[src/rtl/bcd_serial_add_ctrl_if.sv]
// Command and shared-adder signal bundle for the serial BCD add sequencer.
// slave: the sequencer; master: the command source together with the external digit adder.
interface bcd_serial_add_ctrl_if #(
    parameter int DIGITS = 4
);
    logic                  start;
    logic [4*DIGITS-1:0]   op_a;
    logic [4*DIGITS-1:0]   op_b;
    logic                  cin;
    logic [3:0]            adder_a;
    logic [3:0]            adder_b;
    logic                  adder_cin;
    logic [3:0]            adder_sum;
    logic                  adder_cout;
    logic [4*DIGITS-1:0]   result;
    logic                  cout;
    logic                  busy;
    logic                  done;
    logic                  err;

    modport slave (
        input  start, op_a, op_b, cin, adder_sum, adder_cout,
        output adder_a, adder_b, adder_cin, result, cout, busy, done, err
    );

    modport master (
        output start, op_a, op_b, cin, adder_sum, adder_cout,
        input  adder_a, adder_b, adder_cin, result, cout, busy, done, err
    );
endinterface

[src/rtl/bcd_serial_add_ctrl.sv]
// Multi-digit packed-BCD adder sequencer: steps one shared single-digit BCD adder
// through the operands LSD first, one digit per clock, then pulses done.
module bcd_serial_add_ctrl #(
    parameter int DIGITS = 4,
    parameter int IDXW   = 3
) (
    input logic                  clk,
    input logic                  rst,
    bcd_serial_add_ctrl_if.slave bus
);
    localparam int W = 4 * DIGITS;

    typedef enum logic [1:0] {StIdle, StRun, StDone} state_e;

    state_e            state_q, state_d;
    logic [W-1:0]      a_q, a_d;
    logic [W-1:0]      b_q, b_d;
    logic [W-1:0]      result_q, result_d;
    logic [IDXW-1:0]   idx_q, idx_d;
    logic              carry_q, carry_d;
    logic              cout_q, cout_d;
    logic              err_q, err_d;
    logic              ops_bcd;
    logic [3:0]        dig_a, dig_b;

    always_comb begin
        ops_bcd = 1'b1;
        for (int i = 0; i < DIGITS; i++) begin
            if (bus.op_a[4*i +: 4] > 4'd9 || bus.op_b[4*i +: 4] > 4'd9) ops_bcd = 1'b0;
        end
    end

    always_comb begin
        dig_a = '0;
        dig_b = '0;
        for (int i = 0; i < DIGITS; i++) begin
            if (idx_q == IDXW'(i)) begin
                dig_a = a_q[4*i +: 4];
                dig_b = b_q[4*i +: 4];
            end
        end
    end

    always_comb begin
        state_d  = state_q;
        a_d      = a_q;
        b_d      = b_q;
        result_d = result_q;
        idx_d    = idx_q;
        carry_d  = carry_q;
        cout_d   = cout_q;
        err_d    = err_q;
        unique case (state_q)
            StIdle: begin
                if (bus.start) begin
                    result_d = '0;
                    cout_d   = 1'b0;
                    if (ops_bcd) begin
                        a_d     = bus.op_a;
                        b_d     = bus.op_b;
                        carry_d = bus.cin;
                        idx_d   = '0;
                        err_d   = 1'b0;
                        state_d = StRun;
                    end else begin
                        // Bad operand: report straight away, adder never driven.
                        err_d   = 1'b1;
                        state_d = StDone;
                    end
                end
            end
            StRun: begin
                for (int i = 0; i < DIGITS; i++) begin
                    if (idx_q == IDXW'(i)) result_d[4*i +: 4] = bus.adder_sum;
                end
                carry_d = bus.adder_cout;
                if (idx_q == IDXW'(DIGITS - 1)) begin
                    cout_d  = bus.adder_cout;
                    state_d = StDone;
                end else begin
                    idx_d = idx_q + 1'b1;
                end
            end
            StDone:  state_d = StIdle;
            default: state_d = StIdle;
        endcase
    end

    always_ff @(posedge clk) begin
        if (rst) begin
            state_q  <= StIdle;
            a_q      <= '0;
            b_q      <= '0;
            result_q <= '0;
            idx_q    <= '0;
            carry_q  <= 1'b0;
            cout_q   <= 1'b0;
            err_q    <= 1'b0;
        end else begin
            state_q  <= state_d;
            a_q      <= a_d;
            b_q      <= b_d;
            result_q <= result_d;
            idx_q    <= idx_d;
            carry_q  <= carry_d;
            cout_q   <= cout_d;
            err_q    <= err_d;
        end
    end

    assign bus.adder_a   = (state_q == StRun) ? dig_a : 4'd0;
    assign bus.adder_b   = (state_q == StRun) ? dig_b : 4'd0;
    assign bus.adder_cin = (state_q == StRun) ? carry_q : 1'b0;
    assign bus.result    = result_q;
    assign bus.cout      = cout_q;
    assign bus.err       = err_q;
    assign bus.busy      = (state_q != StIdle);
    assign bus.done      = (state_q == StDone);
endmodule

[src/flat_wrapper.sv]
// flat-port wrapper written by rule: the top's interface ports become plain ports
module bcd_serial_add_ctrl_flat 
#(
    parameter int DIGITS = 4,
    parameter int IDXW   = 3
)
  (clk, rst, bus_start, bus_op_a, bus_op_b, bus_cin, bus_adder_sum, bus_adder_cout, bus_adder_a, bus_adder_b, bus_adder_cin, bus_result, bus_cout, bus_busy, bus_done, bus_err);
  bcd_serial_add_ctrl_if #(.DIGITS(DIGITS)) bus_i ();
  input logic clk;
  input logic rst;
  input wire logic [$bits(bus_i.start)-1:0] bus_start;
  input wire logic [$bits(bus_i.op_a)-1:0] bus_op_a;
  input wire logic [$bits(bus_i.op_b)-1:0] bus_op_b;
  input wire logic [$bits(bus_i.cin)-1:0] bus_cin;
  input wire logic [$bits(bus_i.adder_sum)-1:0] bus_adder_sum;
  input wire logic [$bits(bus_i.adder_cout)-1:0] bus_adder_cout;
  output wire logic [$bits(bus_i.adder_a)-1:0] bus_adder_a;
  output wire logic [$bits(bus_i.adder_b)-1:0] bus_adder_b;
  output wire logic [$bits(bus_i.adder_cin)-1:0] bus_adder_cin;
  output wire logic [$bits(bus_i.result)-1:0] bus_result;
  output wire logic [$bits(bus_i.cout)-1:0] bus_cout;
  output wire logic [$bits(bus_i.busy)-1:0] bus_busy;
  output wire logic [$bits(bus_i.done)-1:0] bus_done;
  output wire logic [$bits(bus_i.err)-1:0] bus_err;
  assign bus_i.start = bus_start;
  assign bus_i.op_a = bus_op_a;
  assign bus_i.op_b = bus_op_b;
  assign bus_i.cin = bus_cin;
  assign bus_i.adder_sum = bus_adder_sum;
  assign bus_i.adder_cout = bus_adder_cout;
  assign bus_adder_a = bus_i.adder_a;
  assign bus_adder_b = bus_i.adder_b;
  assign bus_adder_cin = bus_i.adder_cin;
  assign bus_result = bus_i.result;
  assign bus_cout = bus_i.cout;
  assign bus_busy = bus_i.busy;
  assign bus_done = bus_i.done;
  assign bus_err = bus_i.err;
  bcd_serial_add_ctrl #(.DIGITS(DIGITS), .IDXW(IDXW)) u_core (.clk(clk), .rst(rst), .bus(bus_i));
endmodule
[config.mk]
export PLATFORM = ihp-sg13g2
export DESIGN_NAME = bcd_serial_add_ctrl_flat
export DESIGN_NICKNAME = d
export VERILOG_FILES = /design/src/rtl/bcd_serial_add_ctrl_if.sv /design/src/rtl/bcd_serial_add_ctrl.sv /design/src/flat_wrapper.sv
export SDC_FILE = /design/constraint.sdc
export NUM_CORES = 1
export LEC_CHECK = 0
export BUFFER_PORTS_ARGS = -buffer_cell sg13g2_buf_2
export CAP_MARGIN = 20
export CORE_AREA = 22 22 145 179
export CTS_BUF_LIST = sg13g2_buf_8
export DETAILED_ROUTE_END_ITERATION = 12
export DIE_AREA = 0 0 167 201
export REMOVE_ABC_BUFFERS = 1
export SLEW_MARGIN = 20
export SYNTH_ARGS = -nofsm -noshare
export SYNTH_HDL_FRONTEND = slang
export SYNTH_SLANG_ARGS = --single-unit
[constraint.sdc]
create_clock -name clk -period 2.75 [get_ports clk]
set_input_delay 0.825 -clock clk [delete_from_list [all_inputs] [get_ports clk]]
set_output_delay 0.825 -clock clk [all_outputs]
set_load 0.01 [all_outputs]
Word-level counts from Yosys, hierarchy flattened:

Index checks and enable logic that the tools add are counted.

* add/subtract/negate cells: 1
* $lt $le $gt $ge: 8
* eq/ne operators: 12
* multiplexer cells: 36
* reductions and logical operators: 17

Operators by type and width (count)
* 2-to-1 mux 4 bit: 14
* > comparator 4 bit (second input constant): 8
* case mux 16 bit (2 select lines): 1
* AND reduction 3 bit: 6
* 2-to-1 mux 16 bit: 1
* 2-to-1 mux 1 bit: 10
* != test 2 x 1 -> 1 bit (second input constant): 5
* 2-to-1 mux 3 bit: 3
* equality test 3 x 2 -> 1 bit (second input constant): 2
* 2-to-1 mux 2 bit: 3
* case mux 3 bit (2 select lines): 1
* logical OR 1 bit: 4
* != test 2 bit (second input constant): 2
* case mux 1 bit (2 select lines): 2
* case mux 2 bit (2 select lines): 1
* AND reduction 2 bit: 2
* AND reduction 4 bit: 1
* nonzero test 2 bit: 2
* adder 3 x 1 -> 3 bit (second input constant): 1
* equality test 3 x 1 -> 1 bit (second input constant): 1
* zero test 3 bit: 1
* equality test 2 x 1 -> 1 bit (second input constant): 1
* equality test 2 bit (second input constant): 1
* zero test 2 bit: 1

* register bits: 56
* input port bits: 41
* output and inout port bits: 29

Depth between registers and ports, before layout:

Gate-level depths: netlist of the first run.

* depth after elaboration: 9
* depth in mapped cells: 7
* mapped depth without buffers: 5

Worst setup path before layout of the first run:

Ideal clock, no wire load.

* path kind: input to register
* start point: in bus_op_a[13]
* end point: reg u_core.a_q[0]
* arrival: 1636 ps
* slack: 987 ps
* stages on the path: 7
* path buffers: 2
* cell sequence: o21ai_1 > nand4_1 > nor4_2 > buf_2 > buf_8 > nand2_1 > a21oi_1

* longest elaborated chain between the ends: 4

Ends and longest elaborated chain
* start: declaration: line flat_wrapper.sv:12 `input wire logic [$bits(bus_i.op_a)-1:0] bus_op_a;`
* > comparator 4 bit: line bcd_serial_add_ctrl.sv:29 `if (bus.op_a[4*i +: 4] > 4'd9 || bus.op_b[4*i +: 4] > 4'd9) ops_bcd = 1'b0;`
* logical OR 1 bit: line bcd_serial_add_ctrl.sv:29
* 2-to-1 mux 1 bit: line bcd_serial_add_ctrl.sv:29
* AND reduction 3 bit (no line)
* end signal: assignment: line bcd_serial_add_ctrl.sv:92 `a_q <= '0;`
* end signal: assignment: line bcd_serial_add_ctrl.sv:101 `a_q <= a_d;`
* end: declaration: line bcd_serial_add_ctrl.sv:16 `logic [W-1:0] a_q, a_d;`

No other way between the ends.
A chain may end at the register's enable or synchronous reset.

Worst setup path after layout of the first run:

* start point: in bus_op_a[13]
* end point: reg u_core.a_q[14]

The elaborated chain is that of the path after synthesis.

==> flow_summary.json, run 1 <==
{
  "hold_depth": 2,
  "cp_slowest_cell": "nor4_2",
  "portBuffers": 69,
  "dieArea_mm2": 0.0336,
  "ys_warn_count": 1,
  "relSlewSlack": 0.846,
  "area_growth_pct": 23.9,
  "cts_tree": "done",
  "place_inst": 432,
  "setup_violations": 0,
  "firstDrtPassIters": 4,
  "period_share": 0.767,
  "rsz0062_at_grt": "no",
  "layout.cells.non_filler": 441,
  "place_congestion": 0.530,
  "drc": 0,
  "drv_slew": 0,
  "drt_iter0_markers": 106,
  "grt_max_degree": 9,
  "routedLengthmetal2_um": 6560,
  "p_leak_nw": 807,
  "arrival_ns": 2.16,
  "min_path_type": "reg -> reg",
  "cp_common_cell": "buf_2",
  "wl_per_cell_um": 26.0,
  "dp_hpwl_um": 9680,
  "status": "completed",
  "syn_area_mm2": 0.00520,
  "root_buffer": "buf_8",
  "wirelength_um": 11500,
  "gr-usage-all-layers": 0.0474,
  "vias": 2383,
  "crit_start": "bus_op_a[13]",
  "path_buf_inv": 3,
  "r2r.worst_path.cells": 6,
  "power_frac_clock": 0.264,
  "ys_seq_area_frac": 0.528,
  "critPathCapture": "u_core.a_q[14]",
  "fin_util": 0.338,
  "synthesis.instances": 300,
  "fmaxAchievable_mhz": 474,
  "ioPinCount": 70,
  "n_antenna_cell": 0,
  "ys_types": 24,
  "mostFrequentLayoutCells": "buf_2, dfrbpq_1, tiehi, nand2_1, a21oi_1",
  "fin_skew_ns": 0.00341,
  "core.rowCount": 41,
  "antenna_found_initial": 0,
  "ant_nets": 0,
  "p_sw_w": 0.000240,
  "avgSynthCellArea_um2": 17.3,
  "routed_via_density": 5.40,
  "grt_overflow": 0,
  "n_fill_cell": 1272,
  "rr_startpoint": "u_core.idx_q[0]",
  "finalPower_w": 0.00163,
  "worstPathCellList": "buf_2 -> o21ai_1 -> nand4_1 -> nor4_2 -> buf_2 -> buf_1 -> nand2b_1 -> a21oi_1",
  "post_cts.repair.setup_buffers": 0,
  "path_clk_slew_ns": 0.03,
  "fp.dieH_um": 201,
  "worst_pin_slew_ns": 0.387,
  "tns_ns": 0,
  "worstPathRequired_ns": 2.80,
  "slowest_delay_ns": 0.30,
  "grt_pass1_wl_um": 17500,
  "comb_power_share": 0.052,
  "p_seq_frac": 0.684,
  "cp-end-kind": "flip-flop",
  "grt_pass1_vias": 2542,
  "synth-seq-cells": 56,
  "vdd_drop_max_v": 0.00377,
  "clock-sinks": 56,
  "min_period_ns": 2.11,
  "core_region_area_mm2": 0.0190,
  "internal-power_w": 0.00139,
  "drv_fanout": 0,
  "clock_latency_ns": 0.17,
  "p_sw_frac": 0.148,
  "htree_levels": 3,
  "cts_buffers": 9,
  "metal4_length_um": 156,
  "p_per_area_mw_per_mm2": 253,
  "cts_resized": 0,
  "clock_path_buffers": 2,
  "holdBufCountCts": 0,
  "critical_path_class": "in -> reg",
  "final_common_cell": "buf_2",
  "r2r_end": "u_core.bus.result[13]",
  "path_delay_family": "simple AND/OR/NAND/NOR gates",
  "drive_gt1_frac": 0.184,
  "metal3WireLength_um": 4750,
  "n_tap_cell": 0,
  "cap_viol_max_count": 0,
  "nets": 484,
  "whs_ns": 0.302,
  "reg2reg_slack_ns": 1.09,
  "critPathMaxFanout": 8,
  "crit_cells": 8,
  "die_x_um": 167,
  "setup.worst_path.start_class": "input pin",
  "timing.final.hold_violations": 0,
  "start_util": 0.273
}
==> worst min-delay path, cell delays in order (launching register included) <==
cell and delay, ns:
dfrbpq_1 0.18, a21oi_1 0.05, nor3_1 0.04
==> per-layer routing <==
| layer | part of all wire | vias up | GRT usage |
|---|---|---|---|
| Metal4 | 0.014 | 2 | 0 |
| Metal1 | - | 1297 | - |
| Metal5 | 0.00087 | - | 0 |
| Metal2 | 0.57 | 1059 | 0.128 |
| Metal3 | 0.41 | 25 | 0.0696 |
==> worst min path at each step <==
stage	from	end	slack, ns
6_report	u_core.bus.err	u_core.bus.err	0.30
2_1_floorplan	u_core.a_q[4]	u_core.a_q[4]	0.28
3_3_place_gp	u_core.bus.err	u_core.bus.err	0.29
3_5_place_dp	u_core.bus.err	u_core.bus.err	0.29
5_1_grt	u_core.bus.err	u_core.bus.err	0.32
4_1_cts	u_core.bus.err	u_core.bus.err	0.30
==> registers in the layout, summed over array words and instances, names as in the netlist <==
name / cells
u_core.bus.cout: 1
u_core.state_q: 2
u_core.b_q: 16
u_core.carry_q: 1
u_core.a_q: 16
u_core.bus.result: 16
u_core.idx_q: 3
u_core.bus.err: 1
==> power by group through the flow <==
stage	Combinational, W	Sequential (W)	Clock, W
floorplan	0.0000360	0.00112	0
global placement	0.0000823	0.00112	0
detailed placement	0.0000832	0.00112	0
CTS	0.0000833	0.00111	0.000447
global route	0.0000937	0.00111	0.000472
finish	0.0000838	0.00111	0.000430
==> layout make-up <==
cell class | instances | area (um^2) | share of cell area
Sequential cell | 56 | 2740 | 0.426
Timing Repair Buffer | 95 | 818 | 0.127
Clock buffer | 9 | 212 | 0.0330
Tie cell | 56 | 406 | 0.0631
Multi-Input combinational cell | 219 | 2220 | 0.346
Inverter | 6 | 32.7 | 0.00507
==> cell usage after synthesis <==
| cell | instances | area, um^2 |
|---|---|---|
| dfrbpq_1 | 56 | 2740 |
| nand2_1 | 48 | 348 |
| a21oi_1 | 45 | 408 |
| nand2b_1 | 34 | 308 |
| o21ai_1 | 22 | 200 |
| nor2b_1 | 15 | 136 |
| and2_1 | 14 | 127 |
| buf_1 | 13 | 94.3 |
| nor2_1 | 9 | 65.3 |
| mux2_1 | 8 | 145 |
| mux4_1 | 8 | 305 |
| inv_1 | 6 | 32.7 |
| a22oi_1 | 4 | 43.4 |
| nor3_1 | 4 | 36.3 |
| buf_8 | 3 | 70.8 |
| nand4_1 | 2 | 21.8 |
| nor4_1 | 2 | 21.8 |
| buf_2 | 1 | 9.07 |
| buf_4 | 1 | 14.5 |
| nand3_1 | 1 | 9.07 |
| nor4_2 | 1 | 21.8 |
| or3_1 | 1 | 12.7 |
| or4_1 | 1 | 14.5 |
| tiehi | 1 | 7.26 |
==> cell families (layout without fill, tap and decap cells) <==
kind of cell	after synthesis	in the layout	share of synthesized area
other	1	56	0.00140
muxes	16	16	0.0866
and+or+nand+nor	132	132	0.216
buffers and inverters	24	110	0.0426
DFF	56	56	0.528
AOI/OAI and AO/OA	71	71	0.125
==> per-stage QoR <==
step | setup slack (ns) | instance area (um^2)
after global placement | 0.522 | 6230
after global routing | 0.511 | 6440
final | 0.642 | 6440
after CTS | 0.621 | 6440
after floorplan | 0.0271 | 5410
after detailed placement | 0.455 | 6230
Note: power is estimated with default switching activity, not from simulation.
==> run 2, diff against run 1 <==
==> constraint.sdc (replaced) <==
create_clock -name clk -period 1.8 [get_ports clk]
set_input_delay 0.54 -clock clk [delete_from_list [all_inputs] [get_ports clk]]
set_output_delay 0.54 -clock clk [all_outputs]
set_load 0.01 [all_outputs]
==> flow_summary.json, run 2 (synthesis gave the netlist of run 1 again) <==
{
  "status": "completed",
  "clock-sinks": 56,
  "grt_overflow": 0,
  "antenna_found_initial": 0,
  "start_util": 0.273,
  "critical_path_class": "reg -> out",
  "grt_max_degree": 9,
  "htree_levels": 3,
  "timing.final.hold_violations": 0,
  "vias": 2412,
  "wirelength_um": 11300,
  "root_buffer": "buf_8",
  "relSlewSlack": 0.861,
  "min_path_type": "reg -> reg",
  "die_x_um": 167,
  "drv_fanout": 0,
  "area_growth_pct": 24.9,
  "vdd_drop_max_v": 0.00499,
  "fin_util": 0.341,
  "min_period_ns": 1.60,
  "worstPathCellList": "inv_1 -> nand2_1 -> nor2_1 -> buf_1 -> and2_1 -> buf_2",
  "core_region_area_mm2": 0.0190,
  "ant_nets": 0,
  "path_clk_slew_ns": 0.03,
  "portBuffers": 69,
  "setup_slack_ns": 0.205,
  "cts_resized": 0,
  "worst_pin_slew_ns": 0.349,
  "rsz0062_at_grt": "no",
  "grt_pass1_wl_um": 17400,
  "cts_tree": "done",
  "metal4_usage": 0,
  "metal3_usage": 0.0695,
  "wl_per_cell_um": 25.4,
  "busiest_layer": "Metal2",
  "clock_latency_ns": 0.18,
  "core.rowCount": 41,
  "mostFrequentLayoutCells": "buf_2, dfrbpq_1, tiehi, nand2_1, a21oi_1",
  "fp.dieH_um": 201,
  "dieArea_mm2": 0.0336,
  "multi_input_area_mm2": 0.00222,
  "finalPower_w": 0.00250,
  "gr-usage-all-layers": 0.0471,
  "n_fill_cell": 1258,
  "slowest_delay_ns": 0.20,
  "period_share": 0.886,
  "holdBufCountCts": 0,
  "critPathMaxFanout": 8,
  "place_congestion": 0.531,
  "fmaxAchievable_mhz": 627,
  "routedLengthmetal2_um": 6560,
  "cts_buffers": 9,
  "grt_pass1_vias": 2547,
  "setup_violations": 0,
  "nets": 489,
  "dp_hpwl_um": 9330,
  "drt_iter0_markers": 56,
  "fin_skew_ns": 0.00399,
  "drc": 0,
  "metal3WireLength_um": 4730,
  "n_tap_cell": 0,
  "cap_viol_max_count": 0,
  "worstPathRequired_ns": 1.26,
  "metal4_length_um": 50,
  "drive_gt1_frac": 0.197,
  "arrival_ns": 1.06,
  "routed_via_density": 5.41,
  "grtUsagemetal2": 0.126,
  "n_antenna_cell": 0,
  "post_cts.repair.setup_buffers": 0,
  "p_per_area_mw_per_mm2": 384,
  "firstDrtPassIters": 4,
  "clock_path_buffers": 2,
  "final_common_cell": "buf_2",
  "ioPinCount": 70,
  "cp_slowest_cell": "buf_1",
  "tns_ns": 0,
  "regArea_mm2": 0.00274,
  "setup.worst_path.start_class": "flip-flop",
  "pre_cts_ws_ns": 0.0721,
  "drv_slew": 0,
  "p_leak_nw": 805,
  "cp-end-kind": "primary output"
}
-- run 2: cell count changes in the layout (fill, tap and decap cells not counted), sizes merged --
| cell | change |
|---|---|
| buf | +5 |
-- run 2: path summary, 6_finish.rpt --
path                         end  cells after the start         startpoint  slack, ns
setup / recovery  bus_adder_a[0]                      6  u_core.state_q[1]       0.20
hold / removal    u_core.bus.err                      2     u_core.bus.err       0.29
setup reg to reg   u_core.b_q[7]                      8  u_core.state_q[0]       0.34
hold reg to reg   u_core.bus.err                      2     u_core.bus.err       0.29
-- run 2: worst max-delay path, delay by kind of cell, from the launching register on --
kind	cells	cell delay, ns
buf+inv	3	0.36
simple gates	3	0.34
flops	1	0.18
-- run 2: where the power goes --
part           internal [W]  switching (W)
clock              0.000368       0.000297
sequential          0.00169     0.00000285
combinational     0.0000549      0.0000771
-- run 2: area by class of cell --
class	instances	share of cell area
clock buffer	9	0.0327
inverter	6	0.00503
multi-input combinational	219	0.343
sequential	56	0.423
tie	56	0.0626
timing repair buffer	100	0.134
-- run 2: through the flow --
step / instance area, um^2 / hold WS, ns / cells
2_1_floorplan: 5410 / 0.277 / 337
3_3_place_gp: 6280 / 0.283 / 437
3_5_place_dp: 6280 / 0.283 / 437
4_1_cts: 6490 / 0.293 / 446
5_1_grt: 6490 / 0.313 / 446
6_report: 6490 / 0.288 / 446
-- run 2: per-layer routing --
layer   vias to the layer above  part of all wire
Metal5                        -                 0
Metal3                       12              0.42
Metal1                     1315                 -
Metal2                     1085              0.58
Metal4                        0            0.0044
